## src/rtl/shift_deser_pkg.sv

```systemverilog
// shift_deser_pkg: shared state type, default width and frame-length helper for the deserializer
package shift_deser_pkg;
  typedef enum logic {IDLE, SHIFT} state_t;
  localparam int DEFAULT_WIDTH = 8;
  function automatic int frame_len(input int width, input bit parity_en);
    return parity_en ? width + 1 : width;
  endfunction
endpackage

```

## src/rtl/shift_deser_bitcnt.sv

```systemverilog
// shift_deser_bitcnt: frame bit counter with clear, increment and last-bit flag
module shift_deser_bitcnt #(
  parameter int FRAME = 8,
  localparam int CW = $clog2(FRAME + 1)
) (
  input  logic clk,
  input  logic rst,
  input  logic clr,
  input  logic inc,
  output logic last
);
  logic [CW-1:0] count;
  always_ff @(posedge clk)
    if (rst) count <= '0;
    else if (clr) count <= inc ? CW'(1) : '0;
    else if (inc) count <= last ? '0 : count + 1'b1;
  assign last = count == CW'(FRAME - 1);
endmodule

```

## src/rtl/shift_deserializer.sv

```systemverilog
// shift_deserializer: LSB-first serial-in/parallel-out receiver with valid/ready output and sticky overrun
// Define SHIFT_DESER_PARITY_EN to append an even-parity bit to every frame and report parity_err.
module shift_deserializer
  import shift_deser_pkg::*;
#(
  parameter int WIDTH = DEFAULT_WIDTH
) (
  input  logic             clk,
  input  logic             rst,
  input  logic             data_in,
  input  logic             bit_valid,
  input  logic             sync,
  output logic [WIDTH-1:0] data_out,
  output logic             data_valid,
  input  logic             data_ready,
  output logic             busy,
  output logic             overrun,
  input  logic             overrun_clr,
  output logic             parity_err
);
`ifdef SHIFT_DESER_PARITY_EN
  localparam bit PAR_EN = 1'b1;
`else
  localparam bit PAR_EN = 1'b0;
`endif
  localparam int FRAME = frame_len(WIDTH, PAR_EN);
  state_t state;
  logic [WIDTH-1:0] sr, word;
  logic last, done, load;
  shift_deser_bitcnt #(.FRAME(FRAME)) u_bitcnt (
    .clk  (clk),
    .rst  (rst),
    .clr  (sync),
    .inc  (bit_valid),
    .last (last)
  );
  // with parity the final bit is not data, so the word is already fully shifted in
  always_comb begin
    done = bit_valid & ~sync & last;
    word = PAR_EN ? sr : {data_in, sr[WIDTH-1:1]};
    load = done & (~data_valid | data_ready);
  end
  always_ff @(posedge clk)
    if (rst) begin
      state <= IDLE;
      sr    <= '0;
    end else if (sync) begin
      state <= bit_valid ? SHIFT : IDLE;
      sr    <= bit_valid ? {data_in, {(WIDTH-1){1'b0}}} : '0;
    end else if (bit_valid) begin
      state <= done ? IDLE : SHIFT;
      if (!(PAR_EN && last)) sr <= {data_in, sr[WIDTH-1:1]};
    end
  always_ff @(posedge clk)
    if (rst) begin
      data_out   <= '0;
      data_valid <= 1'b0;
      overrun    <= 1'b0;
    end else begin
      if (load) begin
        data_out   <= word;
        data_valid <= 1'b1;
      end else if (data_ready) data_valid <= 1'b0;
      overrun <= (done & data_valid & ~data_ready) | (overrun & ~overrun_clr);
    end
  assign busy = state == SHIFT;
`ifdef SHIFT_DESER_PARITY_EN
  logic perr_q;
  always_ff @(posedge clk)
    if (rst) perr_q <= 1'b0;
    else if (load) perr_q <= ^sr ^ data_in;
  assign parity_err = perr_q;
`else
  assign parity_err = 1'b0;
`endif
endmodule
```

## config.mk

```make
export PLATFORM = asap7
export DESIGN_NAME = shift_deserializer
export DESIGN_NICKNAME = d
export VERILOG_FILES = /design/src/rtl/shift_deser_pkg.sv /design/src/rtl/shift_deser_bitcnt.sv /design/src/rtl/shift_deserializer.sv
export SDC_FILE = /design/constraint.sdc
export NUM_CORES = 1
export LEC_CHECK = 0
export BUFFER_PORTS_ARGS = -buffer_cell BUFx4_ASAP7_75t_R
export CORE_MARGIN = 1.2
export CORE_UTILIZATION = 40
export CORNER = BC
export DETAILED_ROUTE_END_ITERATION = 16
export PLACE_DENSITY_LB_ADDON = 0.12
export SLEW_MARGIN = 10
export SYNTH_ARGS = -nofsm -noshare
export SYNTH_HDL_FRONTEND = slang
export SYNTH_SLANG_ARGS = --single-unit
```

## constraint.sdc

```tcl
# times in ps, capacitances in fF
create_clock -name clk -period 165 [get_ports clk]
set_clock_uncertainty 20 [all_clocks]
set_input_delay 8.25 -clock clk [delete_from_list [all_inputs] [get_ports clk]]
set_output_delay 8.25 -clock clk [all_outputs]
set_load 1 [all_outputs]
```

==> flow_metrics.py, run 1 <==
metrics = {
    "run_status": {
        "outcome": "complete, no violations",
    },
    "grt": {
        "grt.total_usage": 0.0519,
        "grt_first_pass_wirelength_um": 451,
        "gr-total-overflow": 0,
        "grt_max_degree": 13,
        "grt_pass1_vias": 1048,
    },
    "cts": {
        "htreeDepth": 1,
        "clock_path_buffers": 2,
        "clk_pin_slew_worst_paths_ps": 27,
        "tritoncts": "built",
        "cts_buffers": 3,
        "clkLatencyLatePin_ps": 36,
        "cts-root-buf": "BUFx2",
        "clock_sinks": 22,
    },
    "floorplan": {
        "core_area_um2": 30.9,
        "io_pins": 19,
        "std_cell_rows": 20,
        "die_x_um": 8.18,
        "dieHeight_um": 8.18,
        "die_area_um2": 66.9,
        "initial_core_util": 0.433,
    },
    "logic_synthesis": {
        "seq_area_frac_synth": 0.480,
        "synthDistinctLibCells": 19,
        "ys_seq_elements": 22,
        "synth_area_leader_cell": "DFFHQNx1",
        "synthTopCellsByArea": "DFFHQNx1 (48%), OA211x2 (12%), INVx1 (7.5%)",
        "synth_warnings": 1,
        "synthCells": 106,
        "synth_commonest_cells": "INVx1 (23), DFFHQNx1 (22), OA211x2 (14), AO21x1 (9), NAND2x1 (8)",
        "synth_fp_nets": 113,
        "syn_area_um2": 13.4,
        "synth.most_common_cell": "INVx1",
        "ys_async_sr_fraction": 0,
        "postSynthAreaPerCell_um2": 0.126,
        "synth_ff_type": "DFFHQNx1",
        "yosysTopAreaCellShare": 0.480,
    },
    "cells_and_area": {
        "seq_area_um2": 6.42,
        "stdcell_count": 187,
        "fillers": 177,
        "layout-drive-gt1-share": 0.469,
        "final_area_um2": 18.2,
        "multi_input_area_um2": 5.41,
        "antennaDiodeCount": 0,
        "syn_to_final_growth_pct": 35.9,
        "final_nets": 155,
    },
    "setup_path": {
        "rrSetupSlack_ps": 5,
        "worstReg2RegStart": "u_bitcnt.count[0]",
        "arrival_ps": 171,
        "worstPathRequired_ps": 176,
        "end_kind": "flop",
        "startpoint_type": "flop",
        "path_class": "flop to flop",
        "r2r_end": "data_valid",
        "ff2ff_path_depth": 4,
        "crit_fanout": 4,
    },
    "timing": {
        "fmax_mhz": 6270,
        "maxSlewViolCount": 0,
        "hold_viol_final": 0,
        "hold_ws_ps": 1.06,
        "finalCritPeriodShare": 0.967,
        "slew_headroom": 0.873,
        "setup_violations": 0,
        "rsz0062_at_grt": "false",
        "worstMarginPinSlew_ps": 40.7,
        "setup_tns_ps": 0,
        "fin_crit_ps": 160,
    },
    "pwr": {
        "power.share.clock": 0.297,
        "swShare": 0.246,
        "p_sw_uw": 85.9,
        "leakage_nw": 12.1,
        "irDropWorstVdd_v": 0.00978,
        "p_per_area_nw_per_um2": 19200,
        "p_int_uw": 264,
        "pwr-share-comb": 0.112,
        "p_seq_frac": 0.591,
        "p_total_uw": 350,
    },
    "placed_design": {
        "place_hpwl_um": 177,
        "dpl_cell_area_um2": 16.3,
        "place_congestion": 0.457,
        "port-buffer-count": 17,
        "place_inst": 162,
    },
    "detailed_routing": {
        "drt_iter0_drc": 23,
        "antenna_left": 0,
        "drt_first_pass_iters": 2,
        "route.detailed.drc": 0,
        "vias": 1012,
        "vias_per_cell": 5.41,
        "wl_per_cell_um": 1.38,
        "drt_wl_total_um": 258,
    },
    "hold_path": {
        "min_path_cells": 4,
        "hold_class": "input port to flop",
        "min_to": "u_bitcnt.count[1]",
        "hold_start": "rst",
    },
    "flow_run": {
        "max_cap_viol_count": 0,
    },
}
-- kinds of logic after synthesis --
group                  count (synthesis)  synth area share
XOR/XNOR                               1            0.0120
AO/OA/AOI/OAI                         29             0.233
other                                  1           0.00327
AND/OR/NAND/NOR                       23             0.153
buffers and inverters                 30             0.119
flip-flops                            22             0.480
-- layout make-up --
| type | count | area share |
|---|---|---|
| Tap cell | 40 | 0.0642 |
| Clock buffer | 4 | 0.0185 |
| Multi-Input combinational cell | 53 | 0.298 |
| Timing Repair Buffer | 43 | 0.205 |
| Sequential cell | 22 | 0.353 |
| Inverter | 24 | 0.0594 |
| Tie cell | 1 | 0.00241 |
-- how the worst max path moves through the flow --
stage	cells past startpoint	end	slack (ps)	from
global route	4	data_valid	2	u_bitcnt.count[0]
floorplan	5	data_out[0]	3	u_bitcnt.count[0]
global placement	4	data_out[5]	-5	u_bitcnt.count[1]
CTS	4	data_valid	4	u_bitcnt.count[1]
detailed placement	4	data_out[6]	-7	u_bitcnt.count[1]
finish	4	data_valid	5	u_bitcnt.count[0]
-- layout by cell type (no fill, tap or decap), drive strengths merged, types with 2 or more instances in the layout --
cell type and n:
NAND2 8, AND3 3, OR3 5, AO21 9
INV 24, DFFHQN 22, NOR2 2, AND2 2
BUF 47, OR4 2, AOI21 3, OAI21 2
OA211 14
-- metal layers --
metal,vias to the layer above,global-route usage,wire length (um)
M2,530,0.111,107
M6,0,0,0
M5,0,0.0223,9
M4,12,0.0221,21
M3,46,0.100,119
M7,-,0,0
M1,424,-,-
-- metrics by stage --
step | setup slack (ps) | util
after CTS | 4.20 | 0.585
final | 5.44 | 0.588
after global placement | -5.49 | 0.526
after floorplan | 2.95 | -
after global routing | 1.68 | 0.588
after detailed placement | -7.30 | 0.526
-- worst max-delay path, stage by stage, from the launching register on --
cell,delay [ps]
DFFHQNx1,48
OR3x1,26
OR4x1,35
AOI21x1,11
BUFx2,14
-- power by group through the flow --
stage	combinational, mW	sequential, mW	clock [mW]
after floorplan	0.0218	0.214	0
after global placement	0.0295	0.214	0
after detailed placement	0.0297	0.214	0
after CTS	0.0387	0.206	0.104
after global routing	0.0414	0.207	0.110
final	0.0393	0.206	0.104
-- state kept, by name, summed over array words and instances (netlist names) --
signal,cells
u_bitcnt.count,4
overrun,1
busy,1
data_valid,1
sr,7
data_out,8
-- timing repair --
item,in CTS,in global routing
resized for setup,2,0
setup endpoints to repair,8,1
setup buffers,0,1
hold buffers,20,0
hold endpoints to repair,11,0
Power figures use the tool's default switching activity.
==> inputs of run 2 (changes only) <==
--- a/config.mk
+++ b/config.mk
@@ -6,8 +6,10 @@
 export NUM_CORES = 1
 export LEC_CHECK = 0
 export BUFFER_PORTS_ARGS = -buffer_cell BUFx4_ASAP7_75t_R
+export CELL_PAD_IN_SITES_DETAIL_PLACEMENT = 2
+export CELL_PAD_IN_SITES_GLOBAL_PLACEMENT = 2
 export CORE_MARGIN = 1.2
-export CORE_UTILIZATION = 40
+export CORE_UTILIZATION = 31
 export CORNER = BC
 export DETAILED_ROUTE_END_ITERATION = 16
 export PLACE_DENSITY_LB_ADDON = 0.12
==> flow_metrics.py, run 2 (synthesized netlist as in run 1, its figures left out) <==
metrics = {
    "detailed_routing": {
        "drt_wl_total_um": 315,
        "drt_first_pass_iters": 2,
        "wl_per_cell_um": 1.62,
        "antenna_left": 0,
        "route.detailed.drc": 0,
        "drt-m2-wl_um": 130,
        "m4_length_um": 17,
        "vias_per_cell": 5.26,
        "drt_iter0_drc": 3,
        "vias": 1025,
        "wl_m3_um": 155,
    },
    "floorplan": {
        "std_cell_rows": 23,
        "io_pins": 19,
        "die_x_um": 8.97,
        "dieHeight_um": 8.97,
        "die_area_um2": 80.4,
        "core_area_um2": 40.2,
        "initial_core_util": 0.332,
    },
    "grt": {
        "grt.total_usage": 0.0532,
        "grt_first_pass_wirelength_um": 526,
        "gr-total-overflow": 0,
        "grt_max_degree": 15,
        "grt_pass1_vias": 1063,
    },
    "pwr": {
        "p_seq_frac": 0.588,
        "p_int_uw": 265,
        "leakage_nw": 12.4,
        "pwr-share-comb": 0.120,
        "power.share.clock": 0.293,
        "p_per_area_nw_per_um2": 18800,
        "irDropWorstVdd_v": 0.00407,
        "p_sw_uw": 86.1,
        "swShare": 0.245,
    },
    "placed_design": {
        "place_congestion": 0.479,
        "place_ws_ps": -7.41,
        "place_hpwl_um": 216,
        "port-buffer-count": 17,
    },
    "timing": {
        "fin_crit_ps": 160,
        "fmax_mhz": 6260,
        "fin_ws_ps": 5.16,
        "worstMarginPinSlew_ps": 43.6,
        "slew_headroom": 0.864,
        "rsz0062_at_grt": "false",
        "finalCritPeriodShare": 0.969,
        "hold_viol_final": 0,
        "setup_violations": 0,
        "maxSlewViolCount": 0,
    },
    "hold_path": {
        "hold_class": "input port to flop",
    },
    "setup_path": {
        "worstPathCellList": "OR2x2, AND3x1, BUFx6f, AO21x1, OA211x2",
        "end_kind": "flop",
        "cp_slowest_stage_delay_ps": 43,
        "startpoint_type": "flop",
        "arrival_ps": 168,
        "critPathSlowestCell": "DFFHQNx1",
        "path_class": "flop to flop",
        "crit_fanout": 9,
        "worstPathRequired_ps": 173,
    },
    "cells_and_area": {
        "top_register": "data_out",
        "final_nets": 157,
        "syn_to_final_growth_pct": 39.6,
        "layout-drive-gt1-share": 0.470,
        "fillers": 291,
        "seq_area_um2": 6.42,
        "layout_common_cells": "INVx1 (23), BUFx2 (23), DFFHQNx1 (22)",
        "antennaDiodeCount": 0,
        "post-route-util": 0.464,
        "largest_register_ffs": 8,
        "multi_input_area_um2": 5.50,
        "reg_top3": "data_out: 8 flops, sr: 7 flops, u_bitcnt.count: 4 flops",
    },
    "cts": {
        "clock_sinks": 22,
        "tritoncts": "built",
        "clkLatencyLatePin_ps": 35,
        "cts_buffers": 3,
        "clock_path_buffers": 2,
        "cts-root-buf": "BUFx2",
        "htreeDepth": 1,
        "clk_pin_slew_worst_paths_ps": 28,
    },
    "run_status": {
        "outcome": "complete, no violations",
    },
    "flow_run": {
        "max_cap_viol_count": 0,
    },
}
run 2: cell types whose count changed in the layout (fill, tap and decap cells not counted), sizes merged:
cell,previous run,this run
BUF,47,49
run 2: layout make-up:
class	instances	area share
clock buffers	4	0.0180
inverters	24	0.0578
well taps	46	0.0719
tie cells	1	0.00234
repair buffers	45	0.212
multi-input cells	53	0.295
flip-flops and latches	22	0.344
run 2: power by group through the flow:
stage / clock (mW) / sequential (mW) / combinational, mW
5_1_grt: 0.111 / 0.207 / 0.0444
6_report: 0.103 / 0.206 / 0.0420
4_1_cts: 0.106 / 0.207 / 0.0413
3_5_place_dp: 0 / 0.214 / 0.0327
2_1_floorplan: 0 / 0.214 / 0.0218
3_3_place_gp: 0 / 0.214 / 0.0323
run 2: repair_timing:
action	4_1_cts	5_1_grt
setup buffers	0	1
pin swaps	0	1
endpoints found under the setup margin	8	4
hold buffers	20	0
hold endpoints to repair	8	0
resized for setup	1	1
run 2: layer usage:
layer | vias to the layer above | global-route usage | share of wire
M3 | 34 | 0.114 | 0.49
M4 | 12 | 0.0198 | 0.054
M7 | - | 0 | 0
M6 | 0 | 0 | 0
M1 | 428 | - | -
M5 | 0 | 0.0201 | 0.038
M2 | 551 | 0.104 | 0.41
run 2: path summary, 6_finish.rpt:
kind / to / depth (start not counted) / start / slack, ps
hold reg to reg: u_bitcnt.count[3] / 2 / u_bitcnt.count[3] / 26
setup reg to reg: data_out[2] / 5 / data_valid / 5
hold / removal: data_out[7] / 4 / data_in / 3
setup / recovery: data_out[2] / 5 / data_valid / 5
run 2: critical path: cells and delay by family (launching register included):
kind / cells / cell delay (ps)
simple gates: 2 / 39
buf+inv: 1 / 16
flops: 1 / 43
compound gates: 2 / 33
run 2: metrics by stage:
step / instance area (um^2) / power [mW] / hold slack (ps) / std cells / TNS (ps)
2_1_floorplan: 13.4 / 0.236 / -7.61 / 106 / 0
3_3_place_gp: 16.7 / 0.247 / 5.52 / 170 / -39.6
3_5_place_dp: 16.7 / 0.247 / 5.76 / 170 / -55.6
4_1_cts: 18.5 / 0.353 / 1.37 / 194 / 0
5_1_grt: 18.7 / 0.362 / 0.848 / 195 / 0
6_report: 18.7 / 0.351 / 2.56 / 195 / 0
==> inputs of run 3 (changes only) <==
--- a/config.mk
+++ b/config.mk
@@ -8,7 +8,6 @@
 export BUFFER_PORTS_ARGS = -buffer_cell BUFx4_ASAP7_75t_R
 export CELL_PAD_IN_SITES_DETAIL_PLACEMENT = 2
 export CELL_PAD_IN_SITES_GLOBAL_PLACEMENT = 2
-export CORE_MARGIN = 1.2
 export CORE_UTILIZATION = 31
 export CORNER = BC
 export DETAILED_ROUTE_END_ITERATION = 16
==> flow_metrics.py, run 3 (synthesized netlist as in run 1, its figures left out) <==
metrics = {
    "cts": {
        "htreeDepth": 1,
        "clkLatencyLatePin_ps": 36,
        "clk_pin_slew_worst_paths_ps": 30,
        "tritoncts": "built",
        "cts_buffers": 3,
        "clock_path_buffers": 2,
        "cts-root-buf": "BUFx2",
        "clock_sinks": 22,
    },
    "detailed_routing": {
        "vias": 1031,
        "drt_first_pass_iters": 2,
        "wl_per_cell_um": 1.48,
        "antenna_left": 0,
        "route.detailed.drc": 0,
        "drt_iter0_drc": 12,
        "drt_wl_total_um": 292,
        "vias_per_cell": 5.23,
    },
    "timing": {
        "maxSlewViolCount": 0,
        "worstMarginPinSlew_ps": 39.5,
        "hold_ws_ps": 1.80,
        "setup_violations": 0,
        "fin_ws_ps": 5.17,
        "rsz0062_at_grt": "false",
        "slew_headroom": 0.877,
        "fin_crit_ps": 160,
        "finalCritPeriodShare": 0.969,
        "fmax_mhz": 6260,
        "hold_viol_final": 0,
    },
    "placed_design": {
        "dpl_cell_area_um2": 16.7,
        "place_hpwl_um": 211,
        "place_congestion": 0.478,
        "place_inst": 172,
        "port-buffer-count": 17,
        "place_ws_ps": -6.72,
    },
    "setup_path": {
        "critPathSlowestCell": "DFFHQNx1",
        "worstPathRequired_ps": 174,
        "r2r_end": "data_out[6]",
        "rrSetupSlack_ps": 5,
        "path_class": "flop to flop",
        "worst-path-buf-inv": 1,
        "worstPathCellList": "INVx1, AND3x2, AO21x1, OA211x2",
        "end_kind": "flop",
        "ff2ff_path_depth": 4,
        "arrival_ps": 168,
        "critPathTopFamily": "flip-flops",
        "worstSetupStartpoint": "u_bitcnt.count[0]",
        "cp_slowest_stage_delay_ps": 49,
        "worstReg2RegStart": "u_bitcnt.count[0]",
        "startpoint_type": "flop",
        "crit_fanout": 10,
    },
    "grt": {
        "grt_first_pass_wirelength_um": 500,
        "grt_pass1_vias": 1118,
        "gr-total-overflow": 0,
        "grt.total_usage": 0.0537,
        "grt_max_degree": 13,
    },
    "cells_and_area": {
        "reg_top3": "data_out: 8 flops, sr: 7 flops, u_bitcnt.count: 4 flops",
        "antennaDiodeCount": 0,
        "final_nets": 157,
        "top_register": "data_out",
        "fillers": 296,
        "stdcell_count": 197,
        "largest_register_ffs": 8,
        "layout-drive-gt1-share": 0.470,
        "final_area_um2": 18.6,
        "final_common_cell": "BUFx2",
        "syn_to_final_growth_pct": 39.1,
        "layout_common_cells": "BUFx2 (24), INVx1 (23), DFFHQNx1 (22)",
    },
    "pwr": {
        "p_total_uw": 355,
        "p_per_area_nw_per_um2": 19100,
        "leakage_nw": 12.3,
        "irDropWorstVdd_v": 0.00334,
    },
    "hold_path": {
        "hold_class": "input port to flop",
        "hold_start": "data_in",
        "min_path_cells": 4,
        "min_to": "data_out[7]",
    },
    "floorplan": {
        "io_pins": 19,
        "core_area_um2": 42.3,
        "die_area_um2": 73.4,
        "initial_core_util": 0.316,
        "dieHeight_um": 8.57,
        "std_cell_rows": 24,
        "die_x_um": 8.57,
    },
    "flow_run": {
        "max_cap_viol_count": 0,
    },
    "run_status": {
        "outcome": "complete, no violations",
    },
}
[run 3: area by class of cell]
type / count / area [um^2] / share of cell area
sequential: 22 / 6.42 / 0.345
multi-input combinational: 53 / 5.39 / 0.290
timing repair buffer: 45 / 3.94 / 0.212
tap: 48 / 1.40 / 0.0752
inverter: 24 / 1.08 / 0.0580
clock buffer: 4 / 0.335 / 0.0180
tie: 1 / 0.0437 / 0.00235
[run 3: routing by layer]
layer,GRT usage,vias up,wire [um]
M1,-,428,-
M2,0.109,558,122
M3,0.113,29,148
M4,0.0132,16,8
M5,0.0241,0,12
M6,0,0,0
M7,0,-,0
[run 3: tightest hold or removal path: cells and delay by family]
| family | cells | cell delay [ps] |
|---|---|---|
| buffers and inverters | 3 | 41 |
| AO/OA/AOI/OAI | 1 | 21 |
[run 3: repair_timing]
item / 4_1_cts / 5_1_grt
setup buffers: 0 / 0
resized for setup: 1 / 0
endpoints found under the hold margin: 9 / 0
hold buffers: 21 / 0
endpoints found under the setup margin: 8 / 0
[run 3: worst max path at each step]
stage	end	slack, ps	cells past startpoint
floorplan	data_out[0]	3	5
finish	data_out[6]	5	4
detailed placement	data_out[1]	-7	4
CTS	data_out[0]	7	5
global placement	data_out[6]	-4	4
global route	data_out[7]	2	4
[run 3: through the flow]
| step | TNS, ps | util |
|---|---|---|
| 2_1_floorplan | 0 | - |
| 3_5_place_dp | -52.0 | 0.395 |
| 6_report | 0 | 0.439 |
| 3_3_place_gp | -30.8 | 0.395 |
| 4_1_cts | 0 | 0.439 |
| 5_1_grt | 0 | 0.439 |
[run 3: power by group]
part / switching [mW] / internal (mW)
logic: 0.0196 / 0.0221
registers: 0.00285 / 0.204
clock network: 0.0670 / 0.0395
